[src/rtl/audio_pkg.sv]
// Shared audio-path definitions: codec/sample widths, sample type and decimator states.
package audio_pkg;

    localparam int AC97_WIDTH   = 20;
    localparam int SAMPLE_WIDTH = 12;

    typedef logic signed [SAMPLE_WIDTH-1:0] sample_t;

    typedef enum logic [1:0] {
        IDLE,
        ACCUM,
        ROUND
    } decimState_t;

endpackage

[src/rtl/sample_history.sv]
// Circular history of the most recent codec samples feeding the boxcar FIR.
// Write pointer wrap is owned by the parent; reads are combinational.
module sample_history #(
    parameter int TAPS  = 4,
    parameter int WIDTH = 20
) (
    input  logic                    clock,
    input  logic                    reset,
    input  logic                    we,
    input  logic [$clog2(TAPS)-1:0] wr_ptr,
    input  logic [WIDTH-1:0]        wr_data,
    input  logic [$clog2(TAPS)-1:0] rd_idx,
    output logic [WIDTH-1:0]        rd_data
);

    logic [WIDTH-1:0] r_mem [TAPS];

    // Synchronous clear so ramp-up after reset always starts from silence
    always_ff @(posedge clock) begin
        if (reset) begin
            r_mem <= '{default: '0};
        end else if (we) begin
            r_mem[wr_ptr] <= wr_data;
        end
    end

    assign rd_data = r_mem[rd_idx];

endmodule

[src/rtl/sample_decimator.sv]
// Boxcar low-pass and decimate codec samples, then hand each result to the delay
// stage with a one-cycle start pulse; overruns on either side raise a sticky flag.
module sample_decimator
    import audio_pkg::*;
#(
    parameter int IN_WIDTH  = AC97_WIDTH,
    parameter int OUT_WIDTH = SAMPLE_WIDTH,
    parameter int TAPS      = 4,
    parameter int DECIMATE  = 2
) (
    input  logic                        clock,
    input  logic                        reset,
    input  logic                        ready,
    input  logic signed [IN_WIDTH-1:0]  from_codec,
    input  logic                        downstream_done,
    output logic signed [OUT_WIDTH-1:0] sample_out,
    output logic                        start,
    output logic                        overrun
);

    localparam int LOG2_TAPS = $clog2(TAPS);
    localparam int ACC_W     = IN_WIDTH + LOG2_TAPS;
    localparam int SHIFT     = IN_WIDTH - OUT_WIDTH;
    localparam int PHASE_W   = (DECIMATE > 1) ? $clog2(DECIMATE) : 1;

    localparam logic signed [ACC_W-1:0] ROUND_OFFSET = ACC_W'(2 ** (SHIFT - 1));
    localparam logic signed [ACC_W-1:0] SAT_MAX      = ACC_W'((2 ** (OUT_WIDTH - 1)) - 1);
    localparam logic signed [ACC_W-1:0] SAT_MIN      = -SAT_MAX - ACC_W'(1);

    decimState_t                    r_state;
    logic [LOG2_TAPS-1:0]           r_wrPtr;
    logic [LOG2_TAPS-1:0]           r_idx;
    logic [PHASE_W-1:0]             r_phase;
    logic                           r_pending;
    logic signed [IN_WIDTH-1:0]     r_hold;
    logic signed [ACC_W-1:0]        r_acc;
    logic signed [OUT_WIDTH-1:0]    r_sampleOut;
    logic                           r_start;
    logic                           r_overrun;

    logic                           w_histWe;
    logic signed [IN_WIDTH-1:0]     w_histWrData;
    logic signed [IN_WIDTH-1:0]     w_histRd;
    logic signed [ACC_W-1:0]        w_histExt;
    logic signed [ACC_W-1:0]        w_mean;
    logic signed [ACC_W-1:0]        w_shifted;
    logic signed [OUT_WIDTH-1:0]    w_sat;

    // A held sample always takes priority over a fresh one arriving in the same cycle
    always_comb begin
        w_histWe     = (r_state == IDLE) && (ready || r_pending);
        w_histWrData = r_pending ? r_hold : from_codec;
        w_histExt    = ACC_W'(w_histRd);
    end

    sample_history #(
        .TAPS  (TAPS),
        .WIDTH (IN_WIDTH)
    ) u_history (
        .clock   (clock),
        .reset   (reset),
        .we      (w_histWe),
        .wr_ptr  (r_wrPtr),
        .wr_data (w_histWrData),
        .rd_idx  (r_idx),
        .rd_data (w_histRd)
    );

    // Mean, round half up into the narrower format, then clamp to its range
    always_comb begin
        w_mean    = r_acc >>> LOG2_TAPS;
        w_shifted = (w_mean + ROUND_OFFSET) >>> SHIFT;
        if (w_shifted > SAT_MAX) begin
            w_sat = SAT_MAX[OUT_WIDTH-1:0];
        end else if (w_shifted < SAT_MIN) begin
            w_sat = SAT_MIN[OUT_WIDTH-1:0];
        end else begin
            w_sat = w_shifted[OUT_WIDTH-1:0];
        end
    end

    always_ff @(posedge clock) begin
        if (reset) begin
            r_state     <= IDLE;
            r_wrPtr     <= '0;
            r_idx       <= '0;
            r_phase     <= '0;
            r_pending   <= 1'b0;
            r_hold      <= '0;
            r_acc       <= '0;
            r_sampleOut <= '0;
            r_start     <= 1'b0;
            r_overrun   <= 1'b0;
        end else begin
            r_start <= 1'b0;
            if (ready && r_pending) begin
                r_overrun <= 1'b1;
            end

            // Holding register: refilled by any ready that cannot be written directly
            if (r_state == IDLE) begin
                if (r_pending) begin
                    if (ready) begin
                        r_hold <= from_codec;
                    end else begin
                        r_pending <= 1'b0;
                    end
                end
            end else if (ready) begin
                r_hold    <= from_codec;
                r_pending <= 1'b1;
            end

            case (r_state)
                IDLE: begin
                    if (w_histWe) begin
                        r_wrPtr <= r_wrPtr + LOG2_TAPS'(1);
                        if (r_phase == PHASE_W'(DECIMATE - 1)) begin
                            r_phase <= '0;
                            r_acc   <= '0;
                            r_idx   <= '0;
                            r_state <= ACCUM;
                        end else begin
                            r_phase <= r_phase + PHASE_W'(1);
                        end
                    end
                end
                ACCUM: begin
                    r_acc <= r_acc + w_histExt;
                    r_idx <= r_idx + LOG2_TAPS'(1);
                    if (r_idx == LOG2_TAPS'(TAPS - 1)) begin
                        r_state <= ROUND;
                    end
                end
                ROUND: begin
                    r_sampleOut <= w_sat;
                    r_start     <= 1'b1;
                    if (!downstream_done) begin
                        r_overrun <= 1'b1;
                    end
                    r_state <= IDLE;
                end
                default: r_state <= IDLE;
            endcase
        end
    end

    assign sample_out = r_sampleOut;
    assign start      = r_start;
    assign overrun    = r_overrun;

endmodule
[config.mk]
export PLATFORM = ihp-sg13g2
export DESIGN_NAME = sample_decimator
export DESIGN_NICKNAME = d
export VERILOG_FILES = /design/src/rtl/audio_pkg.sv /design/src/rtl/sample_history.sv /design/src/rtl/sample_decimator.sv
export SDC_FILE = /design/constraint.sdc
export NUM_CORES = 1
export LEC_CHECK = 0
export ABC_AREA = 1
export BUFFER_PORTS_ARGS = -buffer_cell sg13g2_buf_2
export CORE_MARGIN = 35
export CORE_UTILIZATION = 50
export CTS_CLUSTER_SIZE = 5
export DETAILED_ROUTE_END_ITERATION = 7
export PLACE_DENSITY = 0.69
export SYNTH_ARGS = -nofsm -noshare
export SYNTH_HDL_FRONTEND = slang
export SYNTH_HIERARCHICAL = 1
export SYNTH_SLANG_ARGS = --single-unit
[constraint.sdc]
create_clock -name clock -period 6.9 [get_ports clock]
set_clock_uncertainty 0.15 [all_clocks]
set_input_delay 1.035 -clock clock [delete_from_list [all_inputs] [get_ports clock]]
set_output_delay 1.035 -clock clock [all_outputs]
set_load 0.1 [all_outputs]
[ihp-sg13g2_excerpts/config.mk]
# Excerpt of ihp-sg13g2/config.mk
# The design's config.mk overrides what is set with ?=.
export DONT_USE_CELLS += \
sg13g2_lgcp_1 \
sg13g2_sighold \
sg13g2_slgcp_1 \
sg13g2_dfrbp_2
export IO_PLACER_V ?= Metal2
export IO_PLACER_H ?= Metal3
export MIN_ROUTING_LAYER    ?= Metal2
export MAX_ROUTING_LAYER    ?= Metal5
[ihp-sg13g2_excerpts/tech.lef]
# Excerpt of ihp-sg13g2/lef/sg13g2_tech.lef
LAYER Metal1
  TYPE ROUTING ;
  DIRECTION HORIZONTAL ;
  PITCH 0.42 ;
  WIDTH 0.16 ;
END Metal1
LAYER Metal2
  TYPE ROUTING ;
  DIRECTION VERTICAL ;
  PITCH 0.48 ;
  WIDTH 0.20 ;
END Metal2
LAYER Metal3
  TYPE ROUTING ;
  DIRECTION HORIZONTAL ;
  PITCH 0.42 ;
  WIDTH 0.20 ;
END Metal3
LAYER Metal4
  TYPE ROUTING ;
  DIRECTION VERTICAL ;
  PITCH 0.48 ;
  WIDTH 0.20 ;
END Metal4
LAYER Metal5
  TYPE ROUTING ;
  DIRECTION HORIZONTAL ;
  PITCH 0.42 ;
  WIDTH 0.20 ;
END Metal5
# Excerpt of ihp-sg13g2/lef/sg13g2_stdcell.lef
SITE CoreSite
  CLASS CORE ;
  SIZE 0.48 BY 3.78 ;
END CoreSite
[ihp-sg13g2_excerpts/setRC.tcl]
# Excerpt of ihp-sg13g2/setRC.tcl
# kohm/um and pF/um, for estimates until the routed wires are extracted.
set_layer_rc -layer Metal2 -resistance 2.53519E-03 -capacitance 1.69121E-04
set_layer_rc -layer Metal3 -resistance 1.54329E-03 -capacitance 1.82832E-04
set_layer_rc -layer Metal4 -resistance 6.31424E-04 -capacitance 1.66454E-04
set_layer_rc -layer Metal5 -resistance 6.84051E-04 -capacitance 8.57431E-05
set_wire_rc -signal -resistance 2.07259E-03 -capacitance 1.73072E-04
set_wire_rc -clock -resistance 2.48603E-03 -capacitance 1.44812E-04
[ihp-sg13g2_excerpts/cells.lib]
/* Parts of the Liberty data used for synthesis and timing (excerpt, values as in the source). It
   holds, for a selection of cell families, the type with the most instances after synthesis. It
   also covers part of the worst setup path after layout. Delay tables are given for some arcs of
   that path, cut to the rows and columns near its slews and loads. Where several tables fit an
   arc's edges, the slowest sets its delay; tables that set no delay on this path are left out. The
   other tables are samples, cut to their first index points. Everything else is left out. */
/* ihp-sg13g2/lib/sg13g2_stdcell_typ_1p20V_25C.lib */
library (sg13g2_stdcell_typ_1p20V_25C) {
  delay_model : table_lookup;
  capacitive_load_unit (1,pf);
  leakage_power_unit : "1pW";
  time_unit : "1ns";
  voltage_unit : "1V";
  input_threshold_pct_fall : 50;
  input_threshold_pct_rise : 50;
  nom_temperature : 25;
  nom_voltage : 1.2;
  output_threshold_pct_fall : 50;
  output_threshold_pct_rise : 50;
  slew_lower_threshold_pct_fall : 20;
  slew_lower_threshold_pct_rise : 20;
  slew_upper_threshold_pct_fall : 80;
  slew_upper_threshold_pct_rise : 80;
  operating_conditions (sg13g2_stdcell_typ_1p20V_25C) {
    process : 1;
    temperature : 25;
    voltage : 1.2;
  }
  power_lut_template (POWER_7x7ds1) {
    variable_1 : input_transition_time;
    variable_2 : total_output_net_capacitance;
  }
  lu_table_template (TIMING_DELAY_7x7ds1) {
    variable_1 : input_net_transition;
    variable_2 : total_output_net_capacitance;
  }
  cell (sg13g2_a21oi_1) {
    area : 9.072;
    cell_leakage_power : 114.477;
    pin (Y) {
      direction : "output";
      function : "!((A1*A2)+B1)";
      max_capacitance : 0.3;
    }
    pin (A1) {
      direction : "input";
      capacitance : 0.00301392;
    }
    pin (A2) {
      direction : "input";
      capacitance : 0.00304949;
    }
    pin (B1) {
      direction : "input";
      capacitance : 0.00287829;
    }
  }
  cell (sg13g2_a22oi_1) {
    area : 10.8486;
    pin (Y) {
      direction : "output";
      function : "!((A1*A2)+(B1*B2))";
      max_capacitance : 0.3;
      timing () {
        related_pin : "A1";
        timing_sense : negative_unate;
        timing_type : combinational;
        when : "(A2 * B1)";
        cell_rise (TIMING_DELAY_7x7ds1) {
          index_1 ("0.0186, 0.0966");
          index_2 ("0.001, 0.0234, 0.039");
          values ( \
            "0.0540753, 0.18555, 0.275741", \
            "0.082028, 0.218856, 0.30942" \
          );
        }
      }
    }
    pin (A1) {
      direction : "input";
      capacitance : 0.00310361;
    }
    pin (A2) {
      direction : "input";
      capacitance : 0.00309569;
    }
    pin (B1) {
      direction : "input";
      capacitance : 0.00303787;
    }
    pin (B2) {
      direction : "input";
      capacitance : 0.00301539;
    }
  }
  cell (sg13g2_buf_1) {
    area : 7.2576;
    pin (X) {
      direction : "output";
      function : "A";
      max_capacitance : 0.3;
      timing () {
        related_pin : "A";
        timing_sense : positive_unate;
        timing_type : combinational;
        cell_rise (TIMING_DELAY_7x7ds1) {
          index_1 ("0.0966, 0.174");
          index_2 ("0.039, 0.0648");
          values ( \
            "0.192875, 0.26469", \
            "0.214343, 0.286279" \
          );
        }
      }
    }
    pin (A) {
      direction : "input";
      capacitance : 0.00226339;
    }
  }
  cell (sg13g2_dfrbpq_1) {
    area : 48.9888;
    pin (Q) {
      direction : "output";
      function : "IQ";
      max_capacitance : 0.3;
      timing () {
        related_pin : "CLK";
        timing_sense : non_unate;
        timing_type : rising_edge;
        cell_fall (TIMING_DELAY_7x7ds1) {
          index_1 ("0.0186, 0.0966");
          index_2 ("0.001, 0.0234, 0.039");
          values ( \
            "0.154285, 0.209118, 0.243731", \
            "0.191894, 0.246853, 0.281603" \
          );
        }
      }
    }
    pin (CLK) {
      direction : "input";
      capacitance : 0.00276968;
    }
    pin (D) {
      direction : "input";
      capacitance : 0.00141962;
    }
    pin (RESET_B) {
      direction : "input";
      capacitance : 0.00508666;
    }
    ff (IQ,IQN) {
      clear : "RESET_B'";
      clocked_on : "CLK";
      next_state : "D";
    }
  }
  cell (sg13g2_inv_1) {
    area : 5.4432;
    pin (Y) {
      direction : "output";
      function : "!(A)";
      max_capacitance : 0.3;
      timing () {
        related_pin : "A";
        timing_sense : negative_unate;
        timing_type : combinational;
        cell_rise (TIMING_DELAY_7x7ds1) {
          index_1 ("0.0966, 0.174");
          index_2 ("0.001, 0.0234, 0.039");
          values ( \
            "0.0398334, 0.127379, 0.172342", \
            "0.0494593, 0.16103, 0.211237" \
          );
        }
      }
    }
    pin (A) {
      direction : "input";
      capacitance : 0.00286745;
    }
  }
  cell (sg13g2_nand2_1) {
    area : 7.2576;
    cell_leakage_power : 81.2456;
    pin (Y) {
      direction : "output";
      function : "!(A*B)";
      max_capacitance : 0.3;
      timing () {
        related_pin : "A";
        timing_sense : negative_unate;
        timing_type : combinational;
        cell_rise (TIMING_DELAY_7x7ds1) {
          index_1 ("0.0186, 0.0966");
          index_2 ("0.001, 0.0234, 0.039");
          values ( \
            "0.022718, 0.0868603, 0.130096", \
            "0.0437056, 0.129513, 0.174291" \
          );
        }
      }
      internal_power () {
        related_pin : "B";
        rise_power (POWER_7x7ds1) {
          index_1 ("0.0186, 0.0966, 0.174");
          index_2 ("0.001, 0.0234, 0.039");
          values ( \
            "0.00191815, 0.00206323, 0.00203896", \
            "0.00176814, 0.00192937, 0.00193448", \
            "0.00188254, 0.00186873, 0.00190522" \
          );
        }
      }
    }
    pin (A) {
      direction : "input";
      capacitance : 0.00288593;
    }
    pin (B) {
      direction : "input";
      capacitance : 0.00297812;
    }
  }
  cell (sg13g2_nor2_1) {
    area : 7.2576;
    cell_leakage_power : 82.9235;
    pin (Y) {
      direction : "output";
      function : "!(A+B)";
      max_capacitance : 0.3;
      internal_power () {
        related_pin : "B";
        rise_power (POWER_7x7ds1) {
          index_1 ("0.0186, 0.0966, 0.174");
          index_2 ("0.001, 0.0234");
          values ( \
            "0.00214703, 0.00254861", \
            "0.00206685, 0.00230515", \
            "0.00221496, 0.00228389" \
          );
        }
      }
    }
    pin (A) {
      direction : "input";
      capacitance : 0.00304068;
    }
    pin (B) {
      direction : "input";
      capacitance : 0.00291906;
    }
  }
  cell (sg13g2_nor2_2) {
    area : 10.8864;
    pin (Y) {
      direction : "output";
      function : "!(A+B)";
      max_capacitance : 0.3;
      timing () {
        related_pin : "B";
        timing_sense : negative_unate;
        timing_type : combinational;
        cell_rise (TIMING_DELAY_7x7ds1) {
          index_1 ("0.0186, 0.0966");
          index_2 ("0.001, 0.0234, 0.039");
          values ( \
            "0.0310609, 0.0993172, 0.144975", \
            "0.0515849, 0.133242, 0.179925" \
          );
        }
      }
    }
    pin (A) {
      direction : "input";
      capacitance : 0.00580332;
    }
    pin (B) {
      direction : "input";
      capacitance : 0.00560432;
    }
  }
  cell (sg13g2_o21ai_1) {
    area : 9.072;
    pin (Y) {
      direction : "output";
      function : "!((A1+A2)*B1)";
      max_capacitance : 0.3;
      timing () {
        related_pin : "A1";
        timing_sense : negative_unate;
        timing_type : combinational;
        cell_rise (TIMING_DELAY_7x7ds1) {
          index_1 ("0.0186, 0.0966");
          index_2 ("0.001, 0.0234");
          values ( \
            "0.0668415, 0.223627", \
            "0.0953483, 0.256032" \
          );
        }
      }
    }
    pin (A1) {
      direction : "input";
      capacitance : 0.00337155;
    }
    pin (A2) {
      direction : "input";
      capacitance : 0.0033406;
    }
    pin (B1) {
      direction : "input";
      capacitance : 0.00320963;
    }
  }
}
Cells and area after synthesis, for the excerpt's cell types
Instances and area: nand2_1 (number 230, area of all instances 1669.2 µm²); nor2_1 (number 182, area of all instances 1320.9 µm²); a21oi_1 (number 145, area of all instances 1315.4 µm²); dfrbpq_1 (number 144, area of all instances 7054.4 µm²); inv_1 (number 126, area of all instances 685.8 µm²); o21ai_1 (number 47, area of all instances 426.4 µm²); buf_1 (number 32, area of all instances 232.2 µm²); a22oi_1 (number 20, area of all instances 217.0 µm²); nor2_2 (number 4, area of all instances 43.5 µm²); other types (20) (number 213, area of all instances 2208.1 µm²); all cells (number 1143, area of all instances 15173.1 µm²).

Slew, load and delay along the final worst setup path
Loads are pin plus wire capacitance. Wire resistance can move a delay away from a plain table lookup.

Path kind: register -> register. Launch clock arrival: 0.3682 ns.

Arc by arc: dfrbpq_1 (timing arc CLK -> Q, transitions rise -> fall, input wire delay 0.0000 ns, slew at the input 0.0253 ns, output load 0.0336 pF, cell delay 0.2346 ns, output arrival 0.6028 ns); inv_1 (timing arc A -> Y, transitions fall -> rise, input wire delay 0.0004 ns, slew at the input 0.1082 ns, output load 0.0260 pF, cell delay 0.1399 ns, output arrival 0.7431 ns); buf_1 (timing arc A -> X, transitions rise -> rise, input wire delay 0.0002 ns, slew at the input 0.1200 ns, output load 0.0413 pF, cell delay 0.2052 ns, output arrival 0.9485 ns); a21oi_1 (timing arc B1 -> Y, transitions rise -> fall, input wire delay 0.0009 ns, slew at the input 0.1734 ns, output load 0.0042 pF, cell delay 0.0696 ns, output arrival 1.0189 ns); a22oi_1 (timing arc A1 -> Y, transitions fall -> rise, input wire delay 0.0000 ns, slew at the input 0.0594 ns, output load 0.0134 pF, cell delay 0.1428 ns, output arrival 1.1618 ns); nand2_2 (timing arc B -> Y, transitions rise -> fall, input wire delay 0.0002 ns, slew at the input 0.1473 ns, output load 0.0164 pF, cell delay 0.1081 ns, output arrival 1.2701 ns); o21ai_1 (timing arc A1 -> Y, transitions fall -> rise, input wire delay 0.0001 ns, slew at the input 0.0714 ns, output load 0.0177 pF, cell delay 0.2046 ns, output arrival 1.4749 ns); nand2_2 (timing arc A -> Y, transitions rise -> fall, input wire delay 0.0003 ns, slew at the input 0.2029 ns, output load 0.0069 pF, cell delay 0.0832 ns, output arrival 1.5584 ns); nand3_1 (timing arc A -> Y, transitions fall -> rise, input wire delay 0.0000 ns, slew at the input 0.0611 ns, output load 0.0091 pF, cell delay 0.0654 ns, output arrival 1.6238 ns); nand3_1 (timing arc A -> Y, transitions rise -> fall, input wire delay 0.0001 ns, slew at the input 0.0622 ns, output load 0.0109 pF, cell delay 0.1212 ns, output arrival 1.7451 ns); nand2_2 (timing arc A -> Y, transitions fall -> rise, input wire delay 0.0002 ns, slew at the input 0.1143 ns, output load 0.0108 pF, cell delay 0.0615 ns, output arrival 1.8068 ns); nand2_2 (timing arc A -> Y, transitions rise -> fall, input wire delay 0.0001 ns, slew at the input 0.0478 ns, output load 0.0118 pF, cell delay 0.0610 ns, output arrival 1.8679 ns); [6 not listed]; nand2_2 (timing arc A -> Y, transitions rise -> fall, input wire delay 0.0001 ns, slew at the input 0.0482 ns, output load 0.0102 pF, cell delay 0.0574 ns, output arrival 2.3216 ns); nand2_2 (timing arc A -> Y, transitions fall -> rise, input wire delay 0.0001 ns, slew at the input 0.0467 ns, output load 0.0113 pF, cell delay 0.0440 ns, output arrival 2.3657 ns); nand2_2 (timing arc A -> Y, transitions rise -> fall, input wire delay 0.0001 ns, slew at the input 0.0454 ns, output load 0.0065 pF, cell delay 0.0479 ns, output arrival 2.4137 ns); nand2_2 (timing arc A -> Y, transitions fall -> rise, input wire delay 0.0001 ns, slew at the input 0.0363 ns, output load 0.0150 pF, cell delay 0.0464 ns, output arrival 2.4602 ns); nand2_2 (timing arc A -> Y, transitions rise -> fall, input wire delay 0.0001 ns, slew at the input 0.0489 ns, output load 0.0112 pF, cell delay 0.0599 ns, output arrival 2.5203 ns); nand2_2 (timing arc A -> Y, transitions fall -> rise, input wire delay 0.0001 ns, slew at the input 0.0484 ns, output load 0.0123 pF, cell delay 0.0460 ns, output arrival 2.5664 ns); nand2_2 (timing arc A -> Y, transitions rise -> fall, input wire delay 0.0002 ns, slew at the input 0.0483 ns, output load 0.0098 pF, cell delay 0.0566 ns, output arrival 2.6232 ns); nand3_1 (timing arc A -> Y, transitions fall -> rise, input wire delay 0.0001 ns, slew at the input 0.0455 ns, output load 0.0082 pF, cell delay 0.0565 ns, output arrival 2.6798 ns); nand3_1 (timing arc B -> Y, transitions rise -> fall, input wire delay 0.0000 ns, slew at the input 0.0643 ns, output load 0.0035 pF, cell delay 0.0843 ns, output arrival 2.7642 ns); nand2_1 (timing arc A -> Y, transitions fall -> rise, input wire delay 0.0000 ns, slew at the input 0.0590 ns, output load 0.0071 pF, cell delay 0.0540 ns, output arrival 2.8183 ns); nand2_2 (timing arc B -> Y, transitions rise -> fall, input wire delay 0.0001 ns, slew at the input 0.0460 ns, output load 0.0092 pF, cell delay 0.0606 ns, output arrival 2.8789 ns); nor2_2 (timing arc B -> Y, transitions fall -> rise, input wire delay 0.0001 ns, slew at the input 0.0453 ns, output load 0.0054 pF, cell delay 0.0524 ns, output arrival 2.9314 ns).

Arrival: 2.9315 ns. Required time: 6.9988 ns. Slack: 4.0673 ns.

==> results.py <==
metrics = {
    "floorplanning": {
        "die-area_mm2": 0.0596,
        "fp.coreArea_mm2": 0.0296,
        "die_y_um": 244,
        "initial_core_util_pct": 51.3,
        "fp-row-count": 45,
        "die_width_um": 244,
        "taps": 0,
        "num_io_pins": 38,
    },
    "clock_network": {
        "cts_hold_buf": 0,
        "clk_pin_slew_worst_paths_ns": 0.03,
        "postCtsSetupBuffers": 0,
        "htreeDepth": 5,
        "clock_latency_ns": 0.38,
        "clk_path_buf_depth": 3,
        "cts_tree": "built",
        "clock-sinks": 144,
        "clockRootBuffer": "buf_8",
        "cts_resized": 0,
        "numCtsBuffers": 49,
    },
    "min_path": {
        "hold_path_class": "register to register",
        "whs_path_depth": 2,
        "hold_path_startpoint": "r_hold[11]",
        "hold_end": "r_hold[11]",
    },
    "yosys": {
        "synthTopCellsByArea": "dfrbpq_1, nand2_1, nor2_1, a21oi_1, inv_1",
        "synth_seq_cells": 144,
        "synth_top_area_share_pct": 46.5,
        "seq_area_frac_synth_pct": 46.5,
        "synth_cell_types": 29,
        "synth_ff_type": "dfrbpq_1",
        "ys.warnings.count": 4,
        "syn_area_mm2": 0.0152,
        "synthCells": 1143,
        "syn_avg_cell_area_um2": 13.3,
        "synth_top_area_cell": "dfrbpq_1",
    },
    "placement": {
        "numPortBuffers": 37,
        "routabilityCongestion": 0.488,
        "place_inst": 1341,
        "place_ws_ns": 4.08,
        "placed_area_mm2": 0.0165,
        "dp_hpwl_um": 22200,
    },
    "status": {
        "violations": "max-fanout violations",
        "outcome": "finished with violations",
    },
    "grt": {
        "antenna_found_initial": 0,
        "grt_max_degree": 17,
        "grt_pass1_wl_um": 46200,
        "grt_overflow": 0,
        "grt_pass1_vias": 7462,
        "track_usage_pct": 6.58,
    },
    "worst_setup_path": {
        "critPathKind": "register to register",
        "crit_path_end_kind": "register",
        "startpoint_type": "register",
        "rrSetupSlack_ns": 4.07,
        "critPathRequiredTime_ns": 7.00,
        "critPathMaxStageDelay_ns": 0.23,
        "ff2ff_path_depth": 29,
        "worstPathArrival_ns": 2.93,
        "slowest_stage": "dfrbpq_1",
        "crit_fanout": 8,
        "path_common_cell": "nand2_2",
        "rr_endpoint": "r_acc[21]",
        "r2r-start": "r_idx[1]",
    },
    "cells_and_area": {
        "final_common_cell": "nand2_1",
        "stdcell_count": 1406,
        "syn2layout_area_growth_pct": 19.5,
        "layout.cells.most_common_list": "nand2_1, nor2_1, a21oi_1",
        "diodes": 0,
        "nets": 1416,
        "fill_cells": 1684,
        "final_area_mm2": 0.0181,
        "final_layout_size_suffix_gt1_share_pct": 9.67,
        "multi_input_area_mm2": 0.00681,
        "seq_area_mm2": 0.00705,
    },
    "detailed_routing": {
        "dr.pass1.iters": 4,
        "drc": 0,
        "first_iter_violations": 308,
        "totalWireLength_um": 28900,
        "via_per_inst": 5.23,
        "vias": 7358,
        "avgRoutedWirePerCell_um": 20.6,
        "antenna_left": 0,
    },
    "power_and_ir_drop": {
        "leakage_nw": 794,
        "peakVddDrop_mv": 1.84,
        "power_per_cell_area_mw_per_mm2": 133,
        "power_w": 0.00241,
    },
    "sta": {
        "worst_pin_slew_ns": 0.405,
        "fin_ws_ns": 4.07,
        "fin_crit_sh_pct": 41.1,
        "fmax_mhz": 353,
        "layout_min_cycle_time_ns": 2.83,
        "fanout_violations": 1,
        "setup_violations": 0,
        "slew_violations": 0,
        "fin_setup_tns_ns": 0,
        "timing.final.hold_violations": 0,
        "rsz0062_at_grt": "no",
        "maxSlewHeadroom_pct": 83.9,
    },
    "job": {
        "maxCapViolations": 0,
    },
}
[state kept, by name (all words and copies together), names as in the netlist]
signal and count:
u_history/r_mem 80, r_acc 22, r_hold 20, sample_out 12
r_idx 2, r_state 2, r_wrPtr 2, overrun 1
r_pending 1, r_phase 1, start 1
[layer usage]
layer | up-vias | track usage, % | wire length (um)
Metal5 | - | 0 | 2
Metal4 | 2 | 0.0438 | 479
Metal3 | 108 | 10.7 | 12800
Metal2 | 3183 | 16.1 | 15600
Metal1 | 4065 | - | -
[worst max-delay path by stage]
| stage | from | end | slack, ns | cells past startpoint |
|---|---|---|---|---|
| CTS | r_idx[1] | r_acc[21] | 4.07 | 29 |
| floorplan | r_idx[0] | r_acc[21] | 4.52 | 29 |
| global route | r_idx[1] | r_acc[21] | 3.79 | 29 |
| global placement | r_idx[1] | r_acc[21] | 4.16 | 29 |
| finish | r_idx[1] | r_acc[21] | 4.07 | 29 |
| detailed placement | r_idx[1] | r_acc[21] | 4.08 | 29 |
[final cells by class]
class | instances | area share (%)
sequential | 144 | 38.9
clock inverter | 16 | 0.480
inverter | 129 | 3.92
tie | 144 | 5.77
clock buffer | 49 | 8.30
timing repair buffer | 117 | 5.06
multi-input combinational | 807 | 37.6
[critical path, delay by kind of cell, from the launching register on]
kind                   cells  cell delay, ns
buffers and inverters      2            0.35
flip-flops                 1            0.23
AO/OA/AOI/OAI              3            0.41
AND/OR/NAND/NOR           24            1.55
[metrics by stage]
stage	utilization (%)	hold WS (ns)
6_report	61.3	0.137
5_1_grt	61.3	0.152
4_1_cts	61.3	0.141
3_5_place_dp	55.9	0.133
3_3_place_gp	55.9	0.128
2_1_floorplan	-	0.119
[power by group]
part / internal, W / switching (W)
Clock: 0.000694 / 0.000308
Combinational: 0.0000722 / 0.000129
Sequential: 0.00119 / 0.0000164
Total: 0.00196 / 0.000454
[synthesized netlist by cell type, types with 2 or more instances]
| cell | count |
|---|---|
| nor2_1 | 182 |
| buf_2 | 19 |
| buf_1 | 32 |
| inv_2 | 2 |
| dfrbpq_1 | 144 |
| xor2_1 | 6 |
| nor2_2 | 4 |
| xnor2_1 | 5 |
| buf_4 | 6 |
| a21oi_1 | 145 |
| nand2b_1 | 43 |
| nand3b_1 | 2 |
| nand2_1 | 230 |
| a22oi_1 | 20 |
| buf_8 | 4 |
| nand2b_2 | 11 |
| nor2b_1 | 25 |
| nand3_1 | 47 |
| tiehi | 2 |
| nor3_1 | 5 |
| inv_1 | 126 |
| nand2_2 | 30 |
| o21ai_1 | 47 |
[logic make-up after synthesis]
family                    synth area share [%]
DFF                                       46.5
and+or+nand+nor                           30.9
other                                   0.0957
xor gates and xnor gates                  1.05
AOI/OAI and AO/OA                         12.9
buffers and inverters                     8.55
(Power assumes the default switching activity.)
